<file path="src/rtl/aes_pkg.sv">
// Shared constants, state encoding and round-constant table for the AES-128
// key-schedule controller.
package aes_pkg;

    localparam int NUM_ROUNDS = 10;
    localparam int NUM_KEYS   = 11;

    localparam logic [3:0] FIRST_RND    = 4'd1;
    localparam logic [3:0] LAST_RND     = 4'd10;
    localparam logic [3:0] LAST_KEY_IDX = 4'd10;

    typedef enum logic [1:0] {
        IDLE    = 2'd0,
        EXPAND  = 2'd1,
        CAPTURE = 2'd2,
        READY   = 2'd3
    } aes_state_t;

    // Round constants for rounds 1..10; anything else yields zero.
    function automatic logic [7:0] rcon_byte(input logic [3:0] rnd);
        logic [7:0] v;
        case (rnd)
            4'd1:    v = 8'h01;
            4'd2:    v = 8'h02;
            4'd3:    v = 8'h04;
            4'd4:    v = 8'h08;
            4'd5:    v = 8'h10;
            4'd6:    v = 8'h20;
            4'd7:    v = 8'h40;
            4'd8:    v = 8'h80;
            4'd9:    v = 8'h1b;
            4'd10:   v = 8'h36;
            default: v = 8'h00;
        endcase
        return v;
    endfunction

endpackage

</file>
<file path="src/rtl/aes_rk_buffer.sv">
// 11 x 128-bit round-key store: one write port, one registered read port,
// plus a direct view of entry 0 for the first expansion round.
module aes_rk_buffer
    import aes_pkg::*;
(
    input  logic         clk,
    input  logic         reset,
    input  logic         i_we,
    input  logic [3:0]   i_waddr,
    input  logic [127:0] i_wdata,
    input  logic [3:0]   i_raddr,
    output logic [127:0] o_rdata,
    output logic [127:0] o_key0
);

    logic [127:0] r_mem [NUM_KEYS];
    logic [127:0] r_rdata;

    always_ff @(posedge clk) begin
        if (reset) begin
            for (int i = 0; i < NUM_KEYS; i++) begin
                r_mem[i] <= '0;
            end
            r_rdata <= '0;
        end else begin
            if (i_we && (i_waddr <= LAST_KEY_IDX)) begin
                r_mem[i_waddr] <= i_wdata;
            end
            // Out-of-range indices read as zero rather than aliasing.
            r_rdata <= (i_raddr <= LAST_KEY_IDX) ? r_mem[i_raddr] : '0;
        end
    end

    assign o_rdata = r_rdata;
    assign o_key0  = r_mem[0];

endmodule

</file>
<file path="src/rtl/aes_key_sched_ctrl.sv">
// AES-128 key-schedule sequencer: feeds an external round datapath for ten
// rounds and collects the eleven round keys into the buffer.
module aes_key_sched_ctrl
    import aes_pkg::*;
(
    input  logic         clk,
    input  logic         reset,
    input  logic [127:0] key_in,
    input  logic         key_valid,
    output logic         key_ready,
    output logic         ke_start,
    output logic [31:0]  ke_rc,
    output logic [127:0] ke_in,
    input  logic [127:0] ke_key,
    input  logic [3:0]   rk_addr,
    output logic [127:0] rk_data,
    output logic         keys_valid,
    output logic         done,
    output aes_state_t   o_dbg_state
);

    aes_state_t   r_state;
    aes_state_t   w_next_state;
    logic [3:0]   r_rnd;
    logic [3:0]   w_next_rnd;
    logic         r_keys_valid;
    logic         r_done;
    logic         w_accept;
    logic         w_we;
    logic [3:0]   w_waddr;
    logic [127:0] w_wdata;
    logic [127:0] w_key0;

    // Handshake: a key transfers on any rising edge where key_valid and
    // key_ready are both high; key_ready is high only in IDLE and READY.
    always_comb begin
        w_next_state = r_state;
        w_next_rnd   = r_rnd;
        w_accept     = 1'b0;
        w_we         = 1'b0;
        w_waddr      = '0;
        w_wdata      = '0;
        key_ready    = 1'b0;
        ke_start     = 1'b0;
        ke_rc        = '0;
        ke_in        = '0;

        case (r_state)
            IDLE, READY: begin
                key_ready = 1'b1;
                if (key_valid) begin
                    w_accept     = 1'b1;
                    w_we         = 1'b1;
                    w_waddr      = 4'd0;
                    w_wdata      = key_in;
                    w_next_rnd   = FIRST_RND;
                    w_next_state = EXPAND;
                end
            end
            EXPAND: begin
                ke_start = 1'b1;
                ke_rc    = {rcon_byte(r_rnd), 24'h0};
                ke_in    = (r_rnd == FIRST_RND) ? w_key0 : ke_key;
                // ke_key holds the key produced by the previous round.
                if (r_rnd != FIRST_RND) begin
                    w_we    = 1'b1;
                    w_waddr = r_rnd - 4'd1;
                    w_wdata = ke_key;
                end
                w_next_rnd = r_rnd + 4'd1;
                if (r_rnd == LAST_RND) begin
                    w_next_state = CAPTURE;
                end
            end
            CAPTURE: begin
                w_we         = 1'b1;
                w_waddr      = LAST_KEY_IDX;
                w_wdata      = ke_key;
                w_next_rnd   = '0;
                w_next_state = READY;
            end
            default: begin
                w_next_state = IDLE;
                w_next_rnd   = '0;
            end
        endcase
    end

    always_ff @(posedge clk) begin
        if (reset) begin
            r_state      <= IDLE;
            r_rnd        <= '0;
            r_keys_valid <= 1'b0;
            r_done       <= 1'b0;
        end else begin
            r_state <= w_next_state;
            r_rnd   <= w_next_rnd;
            r_done  <= (r_state == CAPTURE);
            if (w_accept) begin
                r_keys_valid <= 1'b0;
            end else if (r_state == CAPTURE) begin
                r_keys_valid <= 1'b1;
            end
        end
    end

    aes_rk_buffer u_buf (
        .clk     (clk),
        .reset   (reset),
        .i_we    (w_we),
        .i_waddr (w_waddr),
        .i_wdata (w_wdata),
        .i_raddr (rk_addr),
        .o_rdata (rk_data),
        .o_key0  (w_key0)
    );

    assign keys_valid  = r_keys_valid;
    assign done        = r_done;
    assign o_dbg_state = r_state;

endmodule
</file>
<file path="config.mk">
export PLATFORM = asap7
export DESIGN_NAME = aes_key_sched_ctrl
export DESIGN_NICKNAME = d
export VERILOG_FILES = /design/src/rtl/aes_pkg.sv /design/src/rtl/aes_rk_buffer.sv /design/src/rtl/aes_key_sched_ctrl.sv
export SDC_FILE = /design/constraint.sdc
export NUM_CORES = 2
export LEC_CHECK = 0
export BUFFER_PORTS_ARGS = -buffer_cell BUFx2_ASAP7_75t_R
export CORE_ASPECT_RATIO = 0.75
export CORE_MARGIN = 1.2
export CORE_UTILIZATION = 30
export CORNER = BC
export CTS_CLUSTER_DIAMETER = 25
export CTS_CLUSTER_SIZE = 12
export DETAILED_ROUTE_END_ITERATION = 10
export PLACE_DENSITY = 0.54
export RECOVER_POWER = 25
export SETUP_SLACK_MARGIN = 5.0
export SLEW_MARGIN = 20
export SYNTH_ARGS = -nofsm -noshare
export SYNTH_HDL_FRONTEND = slang
export SYNTH_SLANG_ARGS = --single-unit
</file>
<file path="constraint.sdc">
# times in ps, capacitances in fF
create_clock -name clk -period 320 [get_ports clk]
set_clock_uncertainty 20 [all_clocks]
set_input_delay 48 -clock clk [delete_from_list [all_inputs] [get_ports clk]]
set_output_delay 48 -clock clk [all_outputs]
set_load 2 [all_outputs]
</file>
<file path="asap7_excerpts/config.mk">
# Some lines of asap7/config.mk
# A value set with ?= is a default, which the design's own settings replace.
export DONT_USE_CELLS          = *x1p*_ASAP7* *xp*_ASAP7*
export DONT_USE_CELLS          += SDF* ICG*
export IO_PLACER_H             ?= M4
export IO_PLACER_V             ?= M5
export MIN_ROUTING_LAYER       ?= M2
export MIN_CLK_ROUTING_LAYER   ?= M4
export MAX_ROUTING_LAYER       ?= M7
</file>
<file path="asap7_excerpts/tech.lef">
# Some lines of asap7/lef/asap7_tech_1x_201209.lef
LAYER M1
  TYPE ROUTING ;
  DIRECTION VERTICAL ;
  PITCH 0.036 ;
  WIDTH 0.018 ;
END M1
LAYER M2
  TYPE ROUTING ;
  DIRECTION HORIZONTAL ;
  WIDTH 0.018 ;
  PITCH 0.045 0.036 ;
END M2
LAYER M3
  TYPE ROUTING ;
  DIRECTION VERTICAL ;
  PITCH 0.036 ;
  WIDTH 0.018 ;
END M3
LAYER M4
  TYPE ROUTING ;
  DIRECTION HORIZONTAL ;
  PITCH 0.048 ;
  WIDTH 0.024 ;
END M4
LAYER M5
  TYPE ROUTING ;
  DIRECTION VERTICAL ;
  PITCH 0.048 ;
  WIDTH 0.024 ;
END M5
LAYER M6
  TYPE ROUTING ;
  DIRECTION HORIZONTAL ;
  PITCH 0.064 ;
  WIDTH 0.032 ;
END M6
LAYER M7
  TYPE ROUTING ;
  DIRECTION VERTICAL ;
  PITCH 0.064 ;
  WIDTH 0.032 ;
  TYPE ROUTING ;
  DIRECTION VERTICAL ;
END M7
# Some lines of asap7/lef/asap7sc7p5t_28_R_1x_220121a.lef
SITE asap7sc7p5t
  CLASS CORE ;
  SIZE 0.054 BY 0.270 ;
END asap7sc7p5t
</file>
<file path="asap7_excerpts/setRC.tcl">
# Some lines of asap7/setRC.tcl
# kohm/um and fF/um, for estimates until the routed wires are extracted.
set_layer_rc -layer M2 -resistance 4.62311E-02 -capacitance 1.84542E-01
set_layer_rc -layer M3 -resistance 3.63251E-02 -capacitance 1.53955E-01
set_layer_rc -layer M4 -resistance 2.03083E-02 -capacitance 1.89434E-01
set_layer_rc -layer M5 -resistance 1.93005E-02 -capacitance 1.71593E-01
set_layer_rc -layer M6 -resistance 1.18619E-02 -capacitance 1.76146E-01
set_layer_rc -layer M7 -resistance 1.25311E-02 -capacitance 1.47030E-01
set_wire_rc -signal -resistance 3.23151E-02 -capacitance 1.73323E-01
set_wire_rc -clock -resistance 5.13971E-02 -capacitance 1.44549E-01
</file>
<file path="asap7_excerpts/cells.lib">
/* Parts of the Liberty data used for synthesis and timing (excerpt, values as in the source).
   Cells: for some kinds of gate, the type with the most total area after synthesis. It also covers
   part of the worst setup path after synthesis. Delay tables are given for some arcs of that path,
   cut to the rows and columns near its slews and loads. Of an arc's conditions, only those that set
   its delay on the path are kept. Further tables are examples, with their first few index points
   only. Units and nominal conditions, the same in each file, are given once. Other cells,
   attributes and tables are omitted. */
/* asap7/lib/NLDM/asap7sc7p5t_AO_RVT_FF_nldm_211120.lib.gz */
library (asap7sc7p5t_AO_RVT_FF_nldm_211120) {
  delay_model : table_lookup;
  capacitive_load_unit (1,ff);
  leakage_power_unit : "1pW";
  time_unit : "1ps";
  voltage_unit : "1V";
  nom_temperature : 0;
  nom_voltage : 0.77;
  operating_conditions (PVT_0P77V_0C) {
    process : 1;
    temperature : 0;
    voltage : 0.77;
  }
  cell (AO21x1_ASAP7_75t_R) {
    area : 0.08748;
    leakage_power () {
      value : 82.0151;
    }
    pin (Y) {
      direction : output;
      function : "(A1 * A2) + (B)";
    }
    pin (A1) {
      direction : input;
      capacitance : 0.620008;
    }
    pin (A2) {
      direction : input;
      capacitance : 0.634173;
    }
    pin (B) {
      direction : input;
      capacitance : 0.634463;
    }
  }
}
/* asap7/lib/NLDM/asap7sc7p5t_INVBUF_RVT_FF_nldm_220122.lib.gz */
library (asap7sc7p5t_INVBUF_RVT_FF_nldm_211120) {
  lu_table_template (delay_template_7x7_x1) {
    variable_1 : input_net_transition;
    variable_2 : total_output_net_capacitance;
  }
  cell (BUFx2_ASAP7_75t_R) {
    area : 0.0729;
    leakage_power () {
      value : 86.9786;
    }
    pin (Y) {
      direction : output;
      function : "A";
    }
    pin (A) {
      direction : input;
      capacitance : 0.577042;
    }
  }
  cell (BUFx3_ASAP7_75t_R) {
    area : 0.08748;
    pin (Y) {
      direction : output;
      function : "A";
      timing () {
        related_pin : "A";
        timing_sense : positive_unate;
        timing_type : combinational;
        cell_rise (delay_template_7x7_x1) {
          index_1 ("10, 20");
          index_2 ("5.76, 11.52");
          values ( \
            "17.6644, 22.9715", \
            "20.3944, 25.6585" \
          );
        }
      }
    }
    pin (A) {
      direction : input;
      capacitance : 0.693513;
    }
  }
}
/* asap7/lib/NLDM/asap7sc7p5t_OA_RVT_FF_nldm_211120.lib.gz */
library (asap7sc7p5t_OA_RVT_FF_nldm_211120) {
  lu_table_template (delay_template_7x7_x1) {
    variable_1 : input_net_transition;
    variable_2 : total_output_net_capacitance;
  }
  cell (OA21x2_ASAP7_75t_R) {
    area : 0.10206;
    pin (Y) {
      direction : output;
      function : "(A1 * B) + (A2 * B)";
      timing () {
        related_pin : "B";
        timing_sense : positive_unate;
        timing_type : combinational;
        when : "(A1 * !A2)";
        cell_rise (delay_template_7x7_x1) {
          index_1 ("10, 20, 40");
          index_2 ("1.44, 2.88, 5.76");
          values ( \
            "17.1387, 19.688, 24.067", \
            "18.9316, 21.4773, 25.8598", \
            "21.713, 24.3251, 28.7729" \
          );
        }
      }
    }
    pin (A1) {
      direction : input;
      capacitance : 0.618357;
    }
    pin (A2) {
      direction : input;
      capacitance : 0.64849;
    }
    pin (B) {
      direction : input;
      capacitance : 0.636321;
    }
  }
  cell (OAI21x1_ASAP7_75t_R) {
    area : 0.11664;
    leakage_power () {
      value : 91.5746;
    }
    pin (Y) {
      direction : output;
      function : "(!A1 * !A2) + (!B)";
    }
    pin (A1) {
      direction : input;
      capacitance : 1.23921;
    }
    pin (A2) {
      direction : input;
      capacitance : 1.07892;
    }
    pin (B) {
      direction : input;
      capacitance : 1.37889;
    }
  }
}
/* asap7/lib/NLDM/asap7sc7p5t_SIMPLE_RVT_FF_nldm_211120.lib.gz */
library (asap7sc7p5t_SIMPLE_RVT_FF_nldm_250407) {
  lu_table_template (delay_template_7x7) {
    variable_1 : input_net_transition;
    variable_2 : total_output_net_capacitance;
  }
  cell (AND2x2_ASAP7_75t_R) {
    area : 0.08748;
    cell_leakage_power : 91.3895;
    leakage_power () {
      value : 91.3895;
    }
    pin (Y) {
      direction : output;
      function : "(A * B)";
    }
    pin (A) {
      direction : input;
      capacitance : 0.565527;
    }
    pin (B) {
      direction : input;
      capacitance : 0.577011;
    }
  }
  cell (OR4x1_ASAP7_75t_R) {
    area : 0.10206;
    pin (Y) {
      direction : output;
      function : "(A) + (B) + (C) + (D)";
      timing () {
        related_pin : "A";
        timing_sense : positive_unate;
        timing_type : combinational;
        cell_fall (delay_template_7x7) {
          index_1 ("10, 20");
          index_2 ("0.72, 1.44");
          values ( \
            "22.7491, 25.6279", \
            "25.4538, 28.3186" \
          );
        }
      }
    }
    pin (A) {
      direction : input;
      capacitance : 0.65693;
    }
    pin (B) {
      direction : input;
      capacitance : 0.613645;
    }
    pin (C) {
      direction : input;
      capacitance : 0.612334;
    }
    pin (D) {
      direction : input;
      capacitance : 0.630443;
    }
  }
  cell (XNOR2x2_ASAP7_75t_R) {
    area : 0.16038;
    pin (Y) {
      direction : output;
      function : "(A * B) + (!A * !B)";
      timing () {
        related_pin : "B";
        timing_sense : negative_unate;
        timing_type : combinational;
        when : "!A";
        cell_fall (delay_template_7x7) {
          index_1 ("10, 20");
          index_2 ("1.44, 2.88");
          values ( \
            "25.7601, 28.3497", \
            "27.6704, 30.2613" \
          );
        }
      }
    }
    pin (A) {
      direction : input;
      capacitance : 1.08224;
    }
    pin (B) {
      direction : input;
      capacitance : 1.01434;
    }
  }
}
/* asap7/lib/NLDM/asap7sc7p5t_SEQ_RVT_FF_nldm_220123.lib */
library (asap7sc7p5t_SEQ_RVT_FF_nldm_220123) {
  power_lut_template (passive_power_template_7x1) {
    variable_1 : input_transition_time;
  }
  cell (DFFHQNx1_ASAP7_75t_R) {
    area : 0.2916;
    leakage_power () {
      value : 150.698;
    }
    pin (QN) {
      direction : output;
      function : "IQN";
    }
    pin (CLK) {
      direction : input;
      capacitance : 0.52201;
      internal_power () {
        when : "(!D * !QN)";
        fall_power (passive_power_template_7x1) {
          index_1 ("5, 10");
          values ( \
            "0.729938, 0.724046" \
          );
        }
      }
    }
    pin (D) {
      direction : input;
      capacitance : 0.62135;
    }
    ff (IQN,IQNN) {
      clocked_on : "CLK";
      next_state : "!D";
    }
  }
}
</file>
Cells and area after synthesis, for the excerpt's cell types
cells by type
  cell                           count  area of all instances (sq um)
  DFFHQNx1                       1552   452.563
  OAI21x1                        804    93.779
  OA21x2                         866    88.384
  BUFx2                          772    56.279
  AO21x1                         611    53.450
  AND2x2                         578    50.563
  BUFx3                          49     4.287
  OR4x1                          7      0.714
  XNOR2x2                        4      0.642
  types not in the excerpt (30)  3524   344.117
  total                          8767   1144.778

Cell delays on the worst setup path before layout
Ideal clock, no wire load.

launch
  path type = reg-to-reg
  clock arrival at the launching flip-flop = 0.0 ps

arc by arc
  cell      pins       transitions   input transition (ps)  load capacitance (fF)  cell delay (ps)
  DFFHQNx1  CLK -> QN  rise -> rise  0.0                    0.69                   32.1
  BUFx3     A -> Y     rise -> rise  12.4                   7.28                   19.7
  AND3x2    A -> Y     rise -> rise  17.7                   2.33                   25.0
  XNOR2x2   B -> Y     rise -> fall  13.1                   2.80                   28.8
  AO21x1    A2 -> Y    fall -> fall  12.0                   1.97                   19.0
  OR4x1     A -> Y     fall -> fall  13.0                   0.58                   23.0
  BUFx2     A -> Y     fall -> fall  9.2                    3.69                   18.0
  BUFx3     A -> Y     fall -> fall  12.4                   6.79                   19.7
  BUFx4f    A -> Y     fall -> fall  14.5                   13.79                  23.2
  OAI21x1   B -> Y     fall -> rise  20.5                   0.64                   7.4
  OA21x2    B -> Y     rise -> rise  13.6                   0.62                   16.3

end of the path
  data arrival time = 232.2 ps
  data required time = 284.9 ps
  slack = 52.7 ps

==> key figures <==
Logic synthesis
  – Combinational family with the most area after synthesis: compound AO/OA/AOI/OAI gates
  – Synth area leader: DFFHQNx1
  – Synth Instances: 8,767
  – Fraction of registers with async set/reset: 0%
  – Post-synthesis adder-cell area fraction: 0%
  – Post-synth top cells: 1,552 x DFFHQNx1, 866 x OA21x2, 804 x OAI21x1, 772 x BUFx2, 652 x INVx1
  – Post-synthesis simple-gate area fraction: 15.9%
  – Mean Syn Cell Area: around 0.13 µm²
  – Post-synth top area share: between 30% and 40%
  – Synth Register Bits: between 1,500 and 2,000
  – Synth cell types: 39
  – Seq/Total Area, Yosys: around two fifths
  – XOR/XNOR Fraction of Synth Area: less than 1%
  – Post-Syn Area: about 1100 µm²
  – Synth Flop Type: DFFHQNx1
  – YS warnings: 3
  – Leading cell type by number of instances after synthesis: DFFHQNx1
  – Synth top area cells: DFFHQNx1 40%, OAI21x1 8.2%, OA21x2 7.7%, OA211x2 5.2%, BUFx2 4.9%
  – Compound-Gate Fraction of Synth Area: 34.8%

Placement
  – Post-DP HPWL: ~26 mm
  – Gp weighted congestion: between 0.5 and 0.6
  – I/O Buffers: 532
  – Total placed instance area: between 1000 and 1500 µm²

Worst setup path
  – Crit path required time: 252 ps
  – Critical path class: flip-flop to output pin
  – Arr. time, crit path: 320 ps
  – Setup crit end kind: output pin
  – Crit start category: flip-flop
  – Maximum fanout along the worst path: 4

Run status
  – Failing checks: setup timing
  – Status: finished, violations left

CTS
  – CTS Buf Count: 155
  – Max Buffers Root-to-Sink: 4
  – Clock slew at reported path FFs: roughly 11 ps
  – Htree depth: 4
  – Clock Latency Late Sink: between 100 and 150 ps
  – Clk root buf: BUFx16f
  – CTS tree: built
  – Clock Sinks: between 1,500 and 2,000

Timing
  – Maximum clock frequency: approximately 2.6 GHz
  – Unrepaired setup endpoints after global routing: yes
  – Min Tclk post-route: slightly below 400 ps
  – Final Cycle Share: 121%
  – Final setup viols: ~970
  – Fin Hold WS: about 17 ps
  – Setup ws final: -67.9 ps
  – Final hold violation count: 0
  – Rel. slew slack: about 14%
  – Measured slew at the worst slew-check pin: between 200 and 300 ps
  – Slew Viols, Final: 0

Final layout
  – ANT cells: 0
  – Fill count: 17,200
  – Cell area after layout: 1410 µm²
  – Area Growth Syn to Fin: 23.3%
  – Util after Layout: 37.2%
  – Final #Nets: 11,300
  – Share of layout cells above drive strength 1: between 40% and 50%

Pwr
  – Pleak: 0.985 µW
  – Pint: about 16,000 µW
  – Pwr/cell area: around 15,000 nW/µm²
  – Psw: 5440 µW
  – VDD IR max: 6.03 mV
  – Comb power frac: 18.6%
  – Clk pwr share: 43.5%
  – PnR Total Power: between 20,000 and 25,000 µW
  – Flop pwr share: between 30% and 40%
  – Switching share of power: 25.2%

GRT
  – Vias in the first global route: ~85,000
  – Largest net degree at the start of global routing: between 100 and 150
  – Grt ovf: 0
  – Global-route usage over all layers: approximately 11%
  – First-pass GRT wire length: roughly 56 mm

Detailed routing
  – WL M3: between 15 and 20 mm
  – Avg WL per Cell: roughly 3.5 µm
  – Remaining antenna violation count after routing: 0
  – Initial detailed-routing violation count: ~2,200
  – M2 wire length: 16.0 mm
  – TritonRoute pass-1 iters: 4
  – Vias: 97,300
  – M4 Wirelength: around 5.3 mm
  – Vias per cell: ~8.4
  – Final WL: 40.4 mm
  – DRC: 0

Die
  – IO Count: 557
  – Core area: ~3800 µm²
  – Row cnt: about 200
  – Initial core utilization: 30.2%
  – Die X: between 70 and 80 µm
  – Die height: around 56 µm
  – Die Area: 4120 µm²

Run
  – Max Cap Viol: 0

Min path
  – Worst Hold Class: flip-flop to flip-flop
==> cell type report <==
type / instances / area, µm² / area share (%)
Inverter: 656 / 29.0 / 2.05
Sequential cell: 1552 / 453 / 32.1
Timing Repair Buffer: 2986 / 252 / 17.9
Tie cell: 24 / 1.05 / 0.0744
Tap cell: 593 / 17.3 / 1.23
Multi-Input combinational cell: 5615 / 591 / 41.9
Clock buffer: 156 / 66.3 / 4.69
Clock inverter: 8 / 2.22 / 0.157
==> repair_timing <==
| item | 4_1_cts | 5_1_grt |
|---|---|---|
| endpoints found under the setup margin | 184 | 1217 |
| hold buffers | 1826 | 0 |
| pin swaps | 48 | 81 |
| gates resized for setup | 300 | 202 |
| setup buffers | 37 | 29 |
| gates cloned | 19 | 5 |
| hold endpoints to repair | 1469 | 0 |
==> layout by cell type, fill, tap and decap left out, drive strengths merged, types with 5 or more instances in the layout <==
cell type  count
OAI22        256
NOR2         269
AND3          12
OA211        515
OAI21        804
OR2            5
OR4            7
AOI22        128
BUF         3142
OA21         866
AND2         650
TIELO         24
DFFHQN      1552
INV          660
OR3          556
AO21         618
AOI21          6
XNOR2          5
NAND2        522
AO32         386
==> final timing paths <==
check / depth (start not counted) / endpoint / slack, ps / startpoint
max: 9 / ke_in[92] / -68 / r_rnd[3]
min: 1 / u_buf.r_mem[0][127] / 17 / u_buf.r_mem[0][127]
max reg2reg: 12 / u_buf.r_mem[2][59] / -65 / r_rnd[3]
min reg2reg: 1 / u_buf.r_mem[0][127] / 17 / u_buf.r_mem[0][127]
==> per-stage QoR <==
stage | instances | worst slack [ps] | setup TNS, ps
floorplan | 8790 | 52.7 | 0
global placement | 9518 | 5.69 | 0
detailed placement | 9518 | 3.72 | 0
CTS | 11600 | -85.0 | -10999
global route | 11600 | -80.2 | -23125
finish | 11600 | -67.9 | -19649
==> power groups by stage <==
stage / Clock, µW / Combinational [µW] / Sequential (µW)
final: 9400 / 4010 / 8200
after global routing: 9700 / 4150 / 8210
after CTS: 9440 / 3910 / 8200
after detailed placement: 0 / 3230 / 8400
after global placement: 0 / 3230 / 8400
after floorplan: 0 / 2520 / 8370
==> flip-flops by register name, summed over array words and instances (netlist names), named ones only <==
name	count
u_buf.r_mem	1408
done	1
u_buf.o_rdata	128
r_rnd	4
keys_valid	1
o_dbg_state	2
==> cell families (layout without fill, tap and decap cells) <==
family                 count (synthesis)  after routing
XOR/XNOR                               5              5
AND/OR/NAND/NOR                     2027           2027
flip-flops                          1552           1552
AO/OA/AOI/OAI                       3583           3583
other                                  1             24
buffers and inverters               1599           3806
==> layer usage <==
| layer | vias up | global-route usage, % | part of all wire, % |
|---|---|---|---|
| M1 | 35000 | - | - |
| M2 | 54400 | 27.4 | 40 |
| M3 | 7091 | 21.2 | 45 |
| M4 | 792 | 4.30 | 13 |
| M5 | 6 | 1.78 | 2.4 |
| M6 | 0 | 0 | 0.0074 |
| M7 | - | 0 | 0 |
==> worst max-delay path, stage by stage, from the launching register on <==
cell and delay [ps]:
DFFHQNx1 42, BUFx3 16, AND4x2 31, BUFx6f 17, BUFx6f 14, BUFx4 27, AND2x2 20, AO21x1 12
AND2x2 14, BUFx2 15
Note: power is estimated with default switching activity, not from simulation.
